==> config.mk <==
export PLATFORM = ihp-sg13g2
export DESIGN_NAME = id_branch_resolver
export DESIGN_NICKNAME = d
export VERILOG_FILES = /design/src/rtl/id_branch_resolver.sv
export SDC_FILE = /design/constraint.sdc
export NUM_CORES = 1
export LEC_CHECK = 0
export ABC_AREA = 1
export BUFFER_PORTS_ARGS = -buffer_cell sg13g2_buf_1
export CORE_MARGIN = 22
export CORE_UTILIZATION = 51
export DETAILED_ROUTE_END_ITERATION = 6
export PLACE_DENSITY = 0.82
export SLEW_MARGIN = 20
export SYNTH_ARGS = -nofsm -noshare
export SYNTH_HDL_FRONTEND = slang
export SYNTH_SLANG_ARGS = --single-unit
export TNS_END_PERCENT = 10
==> constraint.sdc <==
create_clock -name clk -period 3.49 [get_ports clk]
set_clock_uncertainty 0.15 [all_clocks]
set_input_delay 0.349 -clock clk [delete_from_list [all_inputs] [get_ports clk]]
set_output_delay 0.349 -clock clk [all_outputs]
set_load 0.02 [all_outputs]
==> src/rtl/id_branch_resolver.sv <==
// ID-stage branch resolver: holds the IF prediction of the decoding instruction,
// checks it against the real outcome and drives refetch / predictor-update strobes.
module id_branch_resolver #(
  parameter int          CNT_W       = 16,
  parameter logic [31:0] RESET_PC_ID = 32'h0000_0000
) (
  input  logic             clk,
  input  logic             rst_n,
  input  logic [31:0]      pc_if,
  input  logic             pre_taken_if,
  input  logic [31:0]      pre_bjpc_if,
  input  logic             wpcir,
  input  logic             flush,
  input  logic             id_stall,
  input  logic             is_cbr,
  input  logic             is_jmp,
  input  logic             br_cond,
  input  logic [31:0]      tgt_id,
  output logic [31:0]      pc_id,
  output logic             pre_fch_wrong,
  output logic [31:0]      real_bjpc,
  output logic             real_br_taken,
  output logic             ud_BTB,
  output logic             ud_pdt,
  output logic [CNT_W-1:0] br_cnt,
  output logic [CNT_W-1:0] miss_cnt
);

  logic             valid_id_q, valid_id_d;
  logic [31:0]      pc_id_q, pc_id_d;
  logic             pt_id_q, pt_id_d;
  logic [31:0]      pbj_id_q, pbj_id_d;
  logic             done_q, done_d;
  logic [CNT_W-1:0] br_cnt_q, br_cnt_d;
  logic [CNT_W-1:0] miss_cnt_q, miss_cnt_d;

  logic act_taken_s, res_en_s, tmis_s, wrong_s;

  function automatic logic [CNT_W-1:0] sat_inc(input logic [CNT_W-1:0] v);
    if (&v) begin
      return v;
    end else begin
      return v + {{(CNT_W-1){1'b0}}, 1'b1};
    end
  endfunction

  // Resolve the ID instruction against its prediction; reset forces quiet outputs
  always_comb begin
    act_taken_s = is_jmp | (is_cbr & br_cond);
    res_en_s    = valid_id_q & ~id_stall & ~done_q & (is_cbr | is_jmp);
    tmis_s      = (tgt_id != pbj_id_q);
    wrong_s     = res_en_s & ((act_taken_s ^ pt_id_q) | (act_taken_s & pt_id_q & tmis_s));
    if (rst_n) begin
      real_bjpc = RESET_PC_ID + 32'd4;
    end else if (act_taken_s) begin
      real_bjpc = tgt_id;
    end else begin
      real_bjpc = pc_id_q + 32'd4;
    end
  end

  // Next state of the IF/ID register, done flag and statistics counters
  always_comb begin
    valid_id_d = valid_id_q;
    pc_id_d    = pc_id_q;
    pt_id_d    = pt_id_q;
    pbj_id_d   = pbj_id_q;
    done_d     = done_q;
    if (wpcir) begin
      pc_id_d    = pc_if;
      pt_id_d    = pre_taken_if;
      pbj_id_d   = pre_bjpc_if;
      done_d     = 1'b0;
      valid_id_d = ~(flush | wrong_s);
    end else begin
      if (flush) begin
        valid_id_d = 1'b0;
      end else begin
        valid_id_d = valid_id_q;
      end
      // Marks a held instruction as resolved so strobes fire only once
      if (res_en_s) begin
        done_d = 1'b1;
      end else begin
        done_d = done_q;
      end
    end
    if (res_en_s) begin
      br_cnt_d = sat_inc(br_cnt_q);
    end else begin
      br_cnt_d = br_cnt_q;
    end
    if (wrong_s) begin
      miss_cnt_d = sat_inc(miss_cnt_q);
    end else begin
      miss_cnt_d = miss_cnt_q;
    end
  end

  // State registers; rst_n is an active-high asynchronous reset
  always_ff @(posedge clk or posedge rst_n) begin
    if (rst_n) begin
      valid_id_q <= 1'b0;
      pc_id_q    <= RESET_PC_ID;
      pt_id_q    <= 1'b0;
      pbj_id_q   <= 32'h0000_0000;
      done_q     <= 1'b0;
      br_cnt_q   <= {CNT_W{1'b0}};
      miss_cnt_q <= {CNT_W{1'b0}};
    end else begin
      valid_id_q <= valid_id_d;
      pc_id_q    <= pc_id_d;
      pt_id_q    <= pt_id_d;
      pbj_id_q   <= pbj_id_d;
      done_q     <= done_d;
      br_cnt_q   <= br_cnt_d;
      miss_cnt_q <= miss_cnt_d;
    end
  end

  assign pc_id         = pc_id_q;
  assign pre_fch_wrong = wrong_s;
  assign real_br_taken = res_en_s & act_taken_s;
  assign ud_pdt        = res_en_s & is_cbr;
  assign ud_BTB        = res_en_s & act_taken_s & (~pt_id_q | tmis_s);
  assign br_cnt        = br_cnt_q;
  assign miss_cnt      = miss_cnt_q;

endmodule
==> results of run 1 <==
==> state kept, by name, indices dropped and copies added (netlist names) <==
name	cells
br_cnt	16
miss_cnt	16
pc_id	32
pt_id_q	1
valid_id_q	1
pbj_id_q	32
done_q	1
==> Yosys cell counts (all sizes together) <==
library cell,number,area [µm²]
a21oi,46,417
a221oi,3,43.5
o21ai,87,789
nand3,14,127
a22oi,8,86.8
xor2,6,87.1
and2,2,18.1
inv,89,486
nor4,6,65.3
nand2,89,653
nand3b,1,12.7
a21o,1,12.7
nand2b,12,109
dfrbpq,99,4850
nor3,14,163
xnor2,38,552
nor2b,7,67.1
mux2,17,308
nor2,37,269
and3,1,12.7
buf,24,176
nand4,15,163
==> worst paths after layout <==
path	start	endpoint	slack, ns	cells after the start
max in group asynchronous	rst_n	miss_cnt[2]$_DFFE_PP0P_	1.81	7
min in group asynchronous	rst_n	pc_id[2]$_DFFE_PP0P_	0.21	2
max	pc_id[3]$_DFFE_PP0P_	real_bjpc[28]	0.24	19
min reg2reg	miss_cnt[13]$_DFFE_PP0P_	miss_cnt[13]$_DFFE_PP0P_	0.14	1
max reg2reg	br_cnt[0]$_DFFE_PP0P_	br_cnt[12]$_DFFE_PP0P_	1.21	16
min	pre_bjpc_if[8]	pbj_id_q[8]$_DFFE_PP0P_	0.02	3
==> through the flow <==
step	instances	worst slack, ns	hold slack (ns)
final	905	0.240	0.0231
after global routing	905	0.00384	0.00148
after CTS	880	0.0256	0.00176
after detailed placement	844	0.0987	0.131
after global placement	844	0.251	0.129
after floorplan	616	0.619	0.129
==> worst max-delay path, delay by kind of cell (launching register included) <==
family | cells | cell delay, ns
compound gates | 1 | 0.06
buf+inv | 5 | 0.61
flops | 1 | 0.24
simple gates | 13 | 1.49
==> power by group through the flow <==
stage	Sequential [mW]	Combinational (mW)	Clock [mW]
2_1_floorplan	1.79	0.197	0
3_3_place_gp	1.74	0.397	0
3_5_place_dp	1.75	0.410	0
4_1_cts	1.73	0.412	0.671
5_1_grt	1.74	0.460	0.712
6_report	1.73	0.419	0.656
==> layer usage <==
metal	track usage [%]	vias to the layer above	wire length (µm)	share of wire (%)
Metal1	-	2670	-	-
Metal2	25.7	2367	13000	53
Metal3	15.0	204	10500	43
Metal4	0.151	2	1180	4.8
Metal5	0	-	5	0.020
==> final cells by class <==
cell class	count	area, µm²	area share, %
flip-flops and latches	99	4850	40.6
multi-input cells	404	3960	33.2
repair buffers	283	2180	18.3
inverters	89	486	4.07
clock buffers	17	392	3.28
clock inverters	13	70.8	0.593
==> cell families after synthesis <==
| family | Yosys count |
|---|---|
| XOR/XNOR | 44 |
| buffers and inverters | 113 |
| flip-flops | 99 |
| multiplexers | 17 |
| AND/OR/NAND/NOR | 198 |
| AO/OA/AOI/OAI | 145 |
==> repair_timing <==
item                                    4_1_cts  5_1_grt
hold endpoints to repair                      1       12
endpoints found under the setup margin        7        8
pin swaps                                     4        7
setup buffers                                 5       13
hold buffers                                  1       12
==> summary.txt, run 1 <==
Power and ir drop
  – Internal Power: 2.17 mW
  – Tot Pwr: 2.81 mW
  – PwrDens: 235 mW/mm²
  – Lkg Pwr: 441 nW
  – Clock Power Share: 23.4%
  – Flop pwr share: about three fifths
  – Sw frac: 22.5%
  – Part of the power in combinational logic: between 10 and 15%
  – NetSw: 0.632 mW
  – Worst vdd ir: slightly below 5000 µV

Setup path
  – WS Path Type: reg -> out
  – Slowest CP cell: dfrbpq_1
  – Crit end category: output port
  – Slowest stage delay, CP: about 0.24 ns
  – CP most frequent cell: nor3_2
  – Startpoint types: flip-flop
  – Highest net fanout along the worst path: 7
  – Critical Path AT: 2.75 ns
  – Critical path, cell by cell: nand2_2 > nor3_2 > nand4_1 > buf_2 > nor3_2 > nand4_1 > nor3_2 > nand4_1 > buf_2 > nor3_2 > nand4_1 > buf_2 > nor3_2 > buf_2 > nand3_1 > nand2_1 > nand2_1 > a21oi_1 > buf_1
  – Req. time, crit path: 2.99 ns

Die
  – Die span in y: 180 µm
  – Die ar.: 0.0325 mm²
  – Tapcells: 0
  – Horiz. Die Dim: roughly 180 µm
  – Total core area: 0.0180 mm²
  – Initial core utilization: 52.7%
  – Row count: 35
  – Ports: between 200 and 250

Yosys
  – Sequential share of the synthesized area: 51.2%
  – Netlist Area Pre-Place: 0.00947 mm²
  – Synthesized Nets: 721
  – Mux cell area share after synthesis: under 10%
  – Simple-gate share of the synthesized area: between 10% and 20%
  – Number of distinct library cells after synthesis: 27
  – Syn Area/Cell: 15.4 µm²
  – Seq cells post-synth: 99
  – Compound-Gate Fraction of Synth Area: 14.3%
  – Xor-xnor portion of the synthesized cell area: 6.74%
  – Largest family of logic cells by synthesized area: simple AND/OR/NAND/NOR gates
  – Post-synthesis cell count: 616
  – Synth warn: 1

Timing
  – Pins over their fanout limit: 1
  – Final worst path period need: 3.25 ns
  – Final Max Slew Viols: 0
  – RSZ-0062 raised after global routing: false
  – Sum Neg Setup Slack: 0 ns
  – Max-slew headroom: between 80% and 90%
  – Actual slew at the worst max-slew pin: 0.259 ns
  – Period utilization: 93.1%
  – F_max: 308 MHz
  – Final setup fails: 0
  – Final Hold Fails: 0

Final layout
  – Ant. Diodes: 0
  – Commonest cells after routing, fill and taps aside: 266 x buf_1, 101 x inv_1, 99 x dfrbpq_1
  – Leading cell type in the layout, fill and taps excluded: buf_1
  – NumNets Final: about 1000
  – Post-route cell area: approximately 0.012 mm²
  – Area growth syn-to-layout: 26.0%
  – Filler Cell Count: 917
  – Layout Utilization: 66.4%
  – Share of layout cells above drive strength 1: 3.31%

Routing
  – DRC: 0
  – Routed len/inst: 27.3 µm
  – Vias per cell: 5.79
  – Vias: 5243
  – Antenna Nets Post-Route: 0
  – Initial DRT Pass Iterations: 5
  – Final wirelength: 24.7 mm
  – Drt initial violations: 320

Clock network
  – Clock Root Buffer: buf_4
  – Clk Latency, worst-skew pair: 0.34 ns
  – CTS tree: built
  – Cts repair resizes: 0
  – Clk slew on worst S/H paths: 0.04 ns
  – Clock buffer depth: 2
  – H-tree Lvls: 4
  – CTS Sinks: slightly below 100
  – CTS Buf Count: 17

GRT
  – Overflow after GRT: 0
  – Initial antenna violation count: 0
  – Global-route wire length before repair: 36.6 mm
  – GRT Overall Usage: approximately a tenth
  – Largest net degree at the start of global routing: 17
  – Vias in the first global route: between 5000 and 6000

Outcome
  – Violated checks: max-fanout violations
  – Status: complete, but fails checks

Placement
  – Port Buffers: 204
  – DP HPWL: 20.5 mm
  – Post-DP Area: approximately 0.011 mm²
  – GPL Wtd Cong: a little over 0.6

Flow run
  – Maxcap violations: 0

Worst hold path
  – Hold Crit Class: in -> reg
No activity file was read; power rests on OpenSTA's default activity.
==> inputs of run 2 (changes only) <==
--- a/config.mk
+++ b/config.mk
@@ -7,6 +7,7 @@
 export LEC_CHECK = 0
 export ABC_AREA = 1
 export BUFFER_PORTS_ARGS = -buffer_cell sg13g2_buf_1
+export CAP_MARGIN = 40
 export CORE_MARGIN = 22
 export CORE_UTILIZATION = 51
 export DETAILED_ROUTE_END_ITERATION = 6
==> constraint.sdc (replaced) <==
create_clock -name clk -period 3.49 [get_ports clk]
set_clock_uncertainty 0.15 [all_clocks]
set_input_delay 0.1745 -clock clk [delete_from_list [all_inputs] [get_ports clk]]
set_output_delay 0.1745 -clock clk [all_outputs]
set_load 0.02 [all_outputs]
==> run 2 against run 1 <==
Compared with the run above: power increased by 1.6%; largest power group unchanged; the run still ends with max-fanout violations unresolved; critical endpoint is now real_bjpc[29]; flip-flop and latch count unchanged; global-route usage increased by 0.79 points; first-iteration DRC count increased by 1.9%.
==> summary.txt, run 2 (synthesized netlist as in run 1, its figures left out) <==
Outcome
  – Status: complete, but fails checks
  – Violated checks: max-fanout violations

Routing
  – Top Layer Used: Metal5
  – Final wirelength: 26.2 mm (+5.7%)
  – Vias per cell: 5.80 (about the same)
  – Vias: 5526 (+5.4%)
  – Routed len/inst: 27.4 µm (+0.37%)
  – Drt initial violations: 326 (+1.9%)
  – Metal3 wire len: 10.9 mm (+3.4%)
  – Initial DRT Pass Iterations: 4 (-1)
  – DRC: 0 (unchanged)
  – Antenna Nets Post-Route: 0 (unchanged)
  – DR WL Metal4: 1.02 mm (-13%)
  – Routed Metal2 length: 14.2 mm (+9.0%)

GRT
  – Largest net degree at the start of global routing: 17 (unchanged)
  – Global-route wire length before repair: 39.4 mm (+7.8%)
  – GRT Overall Usage: 10.7% (+0.79 points)
  – Initial antenna violation count: 0 (unchanged)
  – Vias in the first global route: 5457 (+4.7%)
  – Overflow after GRT: 0 (unchanged)

Timing
  – Period utilization: 95.1% (+2.0 points)
  – Final Max Slew Viols: 0 (unchanged)
  – Final setup fails: 0 (unchanged)
  – Sum Neg Setup Slack: 0 ns (unchanged)
  – Worst hold slack: 0.0363 ns (+0.0132 ns)
  – F_max: 301 MHz (-2.1%)
  – Final Hold Fails: 0 (unchanged)
  – Final worst path period need: 3.32 ns (+0.0709 ns)
  – Actual slew at the worst max-slew pin: 0.252 ns (-0.00698 ns)
  – Max-slew headroom: 89.9% (+0.28 points)
  – Pins over their fanout limit: 1 (unchanged)

Clock network
  – Clk Latency, worst-skew pair: 0.34 ns (about the same)
  – H-tree Lvls: 4 (unchanged)
  – Cts repair resizes: 0 (unchanged)
  – CTS tree: built
  – Clock buffer depth: 2 (unchanged)
  – CTS Sinks: 99 (unchanged)
  – Clk slew on worst S/H paths: 0.04 ns (about the same)
  – Clock Root Buffer: buf_4
  – CTS Buf Count: 17 (unchanged)

Final layout
  – Post-route cell area: 0.0128 mm² (+7.4%)
  – Ant. Diodes: 0 (unchanged)
  – NumNets Final: 1047 (+4.8%)
  – Area growth syn-to-layout: 35.3%
  – Leading cell type in the layout, fill and taps excluded: buf_1
  – Commonest cells after routing, fill and taps aside: 257 x buf_1, 101 x inv_1, 99 x dfrbpq_1
  – Layout Utilization: 71.3% (+4.9 points)
  – Share of layout cells above drive strength 1: 3.15% (-0.17 points)

Die
  – Horiz. Die Dim: 180 µm (unchanged)
  – Initial core utilization: 52.7% (unchanged)
  – Die ar.: 0.0325 mm² (unchanged)
  – Tapcells: 0 (unchanged)
  – Total core area: 0.0180 mm² (unchanged)
  – Ports: 205 (unchanged)
  – Row count: 35 (unchanged)
  – Die span in y: 180 µm (unchanged)

Worst hold path
  – Hold Crit Class: in -> async

Setup path
  – Reg2Reg Depth: 15 (-1)
  – RR Endpoint: miss_cnt[12]$_DFFE_PP0P_
  – Critical Path AT: 3.00 ns (+0.25 ns)
  – Highest net fanout along the worst path: 7 (unchanged)
  – Crit end category: output port
  – Req. time, crit path: 3.17 ns (+0.18 ns)
  – Worst R2R Setup Slack: 1.29 ns (+0.08 ns)
  – WS Path Type: reg -> out
  – Startpoint types: flip-flop
  – FF-to-FF Start: pbj_id_q[1]$_DFFE_PP0P_

Placement
  – GPL Wtd Cong: 0.614 (about the same)
  – DP HPWL: 20.3 mm (-0.65%)
  – Post-DP Area: 0.0111 mm² (about the same)
  – Port Buffers: 204 (unchanged)

Flow run
  – Maxcap violations: 0 (unchanged)

Power and ir drop
  – PwrDens: 223 mW/mm² (-5.3%)
  – Lkg Pwr: 414 nW (-6.0%)
  – Worst vdd ir: 3440 µV (-30%)
run 2: critical path, cell delays in order, from the launching register on:
cell and delay, ns:
dfrbpq_1 0.25, nand2_2 0.10, nor3_2 0.14, nand4_1 0.21
nor3_2 0.17, nand4_1 0.19, buf_2 0.13, nor3_2 0.13
nand4_1 0.12, buf_1 0.14, nor3_2 0.14, nand4_1 0.15
buf_2 0.12, nor3_2 0.11, buf_8 0.11, inv_1 0.04
o21ai_1 0.10, nand2_1 0.07, a21oi_1 0.08, buf_1 0.15
run 2: final cells by class:
class / count / area (µm²)
flip-flops and latches: 99 / 4850
clock buffers: 17 / 392
clock inverters: 13 / 70.8
fillers: 804 / 5160
inverters: 89 / 486
repair buffers: 331 / 3060
multi-input cells: 404 / 3960
run 2: where the power goes:
| part | internal (mW) | total [mW] | switching (mW) |
|---|---|---|---|
| clock | 0.357 | 0.656 | 0.298 |
| sequential | 1.66 | 1.73 | 0.0699 |
| combinational | 0.189 | 0.464 | 0.275 |
run 2: how the worst max path moves through the flow:
stage,slack (ns),to,from,cells after the start
3_5_place_dp,0.33,real_bjpc[29],pc_id[2]$_DFFE_PP0P_,16
2_1_floorplan,0.79,real_bjpc[28],pc_id[2]$_DFFE_PP0P_,14
4_1_cts,0.05,real_bjpc[29],pc_id[2]$_DFFE_PP0P_,17
3_3_place_gp,0.55,real_bjpc[28],pc_id[2]$_DFFE_PP0P_,16
5_1_grt,-0.04,real_bjpc[29],pc_id[3]$_DFFE_PP0P_,19
6_report,0.17,real_bjpc[29],pc_id[3]$_DFFE_PP0P_,19
run 2: metrics by stage:
| step | setup WS [ns] | instances | total power, mW |
|---|---|---|---|
| after floorplan | 0.794 | 616 | 1.99 |
| after global placement | 0.554 | 845 | 2.13 |
| after detailed placement | 0.334 | 845 | 2.16 |
| after CTS | 0.0481 | 947 | 2.86 |
| after global routing | -0.0440 | 953 | 2.95 |
| final | 0.169 | 953 | 2.85 |
run 2: what timing repair did:
item / 4_1_cts / 5_1_grt
setup endpoints to repair: 4 / 8
hold buffers: 70 / 0
pin swaps: 1 / 3
setup buffers: 2 / 6
endpoints found under the hold margin: 66 / 0
gates cloned: 0 / 0
run 2: routing by layer:
metal / vias up / global-route usage (%)
Metal1: 2759 / -
Metal2: 2581 / 28.5
Metal3: 182 / 15.6
Metal4: 4 / 0.205
Metal5: - / 0
==> inputs of run 3 (changes only) <==
--- a/config.mk
+++ b/config.mk
@@ -12,6 +12,7 @@
 export CORE_UTILIZATION = 51
 export DETAILED_ROUTE_END_ITERATION = 6
 export PLACE_DENSITY = 0.82
+export RECOVER_POWER = 100
 export SLEW_MARGIN = 20
 export SYNTH_ARGS = -nofsm -noshare
 export SYNTH_HDL_FRONTEND = slang
==> run 3 against run 2 <==
Compared with the run above: the flow still finishes with violations (max-fanout violations); flip-flop and latch count is the same; cell area barely moved; utilization barely moved; final cell count stayed put; critical path depth did not move; non-clock buffer count did not move; die area unchanged; critical path type unchanged.
==> summary.txt, run 3 (synthesized netlist as in run 1, its figures left out) <==
Timing
  – Pins over their fanout limit: 1 (unchanged)
  – F_max: 300 MHz (-0.21%)
  – Final Max Slew Viols: 0 (unchanged)
  – Final worst path period need: 3.33 ns (+0.00716 ns)
  – Actual slew at the worst max-slew pin: 0.252 ns (unchanged)
  – Period utilization: 95.4% (+0.21 points)
  – Worst hold slack: 0.0355 ns (-0.000872 ns)
  – Final Hold Fails: 0 (unchanged)
  – Final setup fails: 0 (unchanged)
  – Max-slew headroom: 89.9% (unchanged)
  – Final Worst Setup Slack: 0.162 ns (-0.00716 ns)

Setup path
  – Reg2Reg Depth: 15 (unchanged)
  – Worst R2R Setup Slack: 1.29 ns (about the same)
  – Req. time, crit path: 3.17 ns (about the same)
  – Highest net fanout along the worst path: 7 (unchanged)
  – RR Endpoint: miss_cnt[12]$_DFFE_PP0P_
  – Slowest stage delay, CP: 0.25 ns (about the same)
  – WS Path Type: reg -> out
  – Crit end category: output port
  – Slowest CP cell: dfrbpq_1
  – FF-to-FF Start: pbj_id_q[1]$_DFFE_PP0P_
  – CP most frequent cell: nor3_2
  – Startpoint types: flip-flop
  – Critical path, cell by cell: nand2_2 > nor3_2 > nand4_1 > nor3_2 > nand4_1 > buf_2 > nor3_2 > nand4_1 > buf_1 > nor3_2 > nand4_1 > buf_2 > nor3_2 > buf_8 > inv_1 > o21ai_1 > nand2_1 > a21oi_1 > buf_1
  – Critical Path AT: 3.00 ns (about the same)

Final layout
  – Fin cells: 953 (unchanged)
  – Leading cell type in the layout, fill and taps excluded: buf_1
  – Area growth syn-to-layout: 35.3% (about the same)
  – Ant. Diodes: 0 (unchanged)
  – Layout Utilization: 71.3% (about the same)
  – Share of layout cells above drive strength 1: 3.04% (-0.10 points)
  – NumNets Final: 1047 (unchanged)
  – Commonest cells after routing, fill and taps aside: 258 x buf_1, 101 x inv_1, 99 x dfrbpq_1

Power and ir drop
  – PwrDens: 223 mW/mm² (about the same)
  – Clock Power Share: 23.0% (about the same)
  – Flop pwr share: 60.8% (about the same)
  – Part of the power in combinational logic: 16.3% (about the same)
  – Lkg Pwr: 414 nW (about the same)
  – Sw frac: 22.5% (about the same)
  – Worst vdd ir: 3440 µV (about the same)
  – Internal Power: 2.21 mW (about the same)
  – NetSw: 0.642 mW (about the same)

Flow run
  – Maxcap violations: 0 (unchanged)

Routing
  – Routed Metal2 length: 14.2 mm (about the same)
  – Initial DRT Pass Iterations: 4 (unchanged)
  – Vias per cell: 5.80 (unchanged)
  – DRC: 0 (unchanged)
  – Metal3 wire len: 10.9 mm (about the same)
  – Antenna Nets Post-Route: 0 (unchanged)
  – Final wirelength: 26.1 mm (about the same)
  – Vias: 5526 (unchanged)
  – Routed len/inst: 27.4 µm (about the same)
  – DR WL Metal4: 1.02 mm (-0.39%)
  – Drt initial violations: 326 (unchanged)

Clock network
  – Clock Root Buffer: buf_4
  – Clk Latency, worst-skew pair: 0.34 ns (about the same)
  – Clk slew on worst S/H paths: 0.04 ns (about the same)
  – CTS Buf Count: 17 (unchanged)
  – CTS tree: built
  – CTS Sinks: 99 (unchanged)
  – Clock buffer depth: 2 (unchanged)
  – H-tree Lvls: 4 (unchanged)

Die
  – Horiz. Die Dim: 180 µm (unchanged)
  – Tapcells: 0 (unchanged)
  – Die span in y: 180 µm (unchanged)
  – Ports: 205 (unchanged)
  – Row count: 35 (unchanged)
  – Initial core utilization: 52.7% (unchanged)
  – Total core area: 0.0180 mm² (unchanged)
  – Die ar.: 0.0325 mm² (unchanged)

GRT
  – GRT Overall Usage: 10.7% (unchanged)
  – Vias in the first global route: 5457 (unchanged)
  – Largest net degree at the start of global routing: 17 (unchanged)
  – Initial antenna violation count: 0 (unchanged)
  – Overflow after GRT: 0 (unchanged)
  – Global-route wire length before repair: 39.4 mm (unchanged)

Placement
  – GPL Wtd Cong: 0.614 (unchanged)
  – Pre-CTS setup slack: 0.334 ns (unchanged)
  – Port Buffers: 204 (unchanged)
  – Dpl cells: 845 (unchanged)
  – DP HPWL: 20.3 mm (unchanged)

Outcome
  – Status: complete, but fails checks
  – Violated checks: max-fanout violations

Worst hold path
  – Hold Crit Class: in -> async
## run 3: what timing repair did
| item | CTS | global route |
|---|---|---|
| gates resized for setup | 0 | 0 |
| endpoints found under the setup margin | 4 | 8 |
| hold buffers | 70 | 0 |
| setup buffers | 2 | 6 |
| hold endpoints to repair | 66 | 0 |
| pin swaps | 1 | 3 |
## run 3: power by group through the flow
stage,registers (mW),clock network [mW],logic (mW)
global placement,1.74,0,0.397
finish,1.73,0.655,0.463
floorplan,1.79,0,0.197
global route,1.74,0.706,0.504
detailed placement,1.75,0,0.409
CTS,1.73,0.664,0.461
## run 3: critical path: cells and delay by family, from the launching register on
| kind | cells | cell delay (ns) |
|---|---|---|
| AND/OR/NAND/NOR | 11 | 1.53 |
| buffers and inverters | 6 | 0.69 |
| AO/OA/AOI/OAI | 2 | 0.18 |
| flip-flops | 1 | 0.25 |
## run 3: through the flow
| step | setup TNS, ns | power (mW) | area [µm²] |
|---|---|---|---|
| after global routing | -0.145 | 2.95 | 12800 |
| after CTS | 0 | 2.86 | 12800 |
| after global placement | 0 | 2.13 | 11100 |
| after detailed placement | 0 | 2.16 | 11100 |
| after floorplan | 0 | 1.99 | 9470 |
| final | 0 | 2.85 | 12800 |
## run 3: area by class of cell
cell class | count | area (µm²)
Clock buffer | 17 | 392
Clock inverter | 13 | 70.8
Fill cell | 804 | 5160
Inverter | 89 | 486
Multi-Input combinational cell | 404 | 3960
Sequential cell | 99 | 4850
Timing Repair Buffer | 331 | 3060
## run 3: routing by layer
metal   GRT usage (%)  vias to the layer above  part of all wire, %
Metal3           15.6                      183                   42
Metal1              -                     2760                    -
Metal4          0.205                        4                  3.9
Metal2           28.5                     2579                   54
Metal5              0                        -                 0.15
## run 3: worst max-delay path by stage
stage / slack (ns) / to / cells past startpoint / start
6_report: 0.16 / real_bjpc[29] / 19 / pc_id[3]$_DFFE_PP0P_
3_3_place_gp: 0.55 / real_bjpc[28] / 16 / pc_id[2]$_DFFE_PP0P_
5_1_grt: -0.04 / real_bjpc[29] / 19 / pc_id[3]$_DFFE_PP0P_
4_1_cts: 0.05 / real_bjpc[29] / 17 / pc_id[2]$_DFFE_PP0P_
3_5_place_dp: 0.33 / real_bjpc[29] / 16 / pc_id[2]$_DFFE_PP0P_
2_1_floorplan: 0.79 / real_bjpc[28] / 14 / pc_id[2]$_DFFE_PP0P_
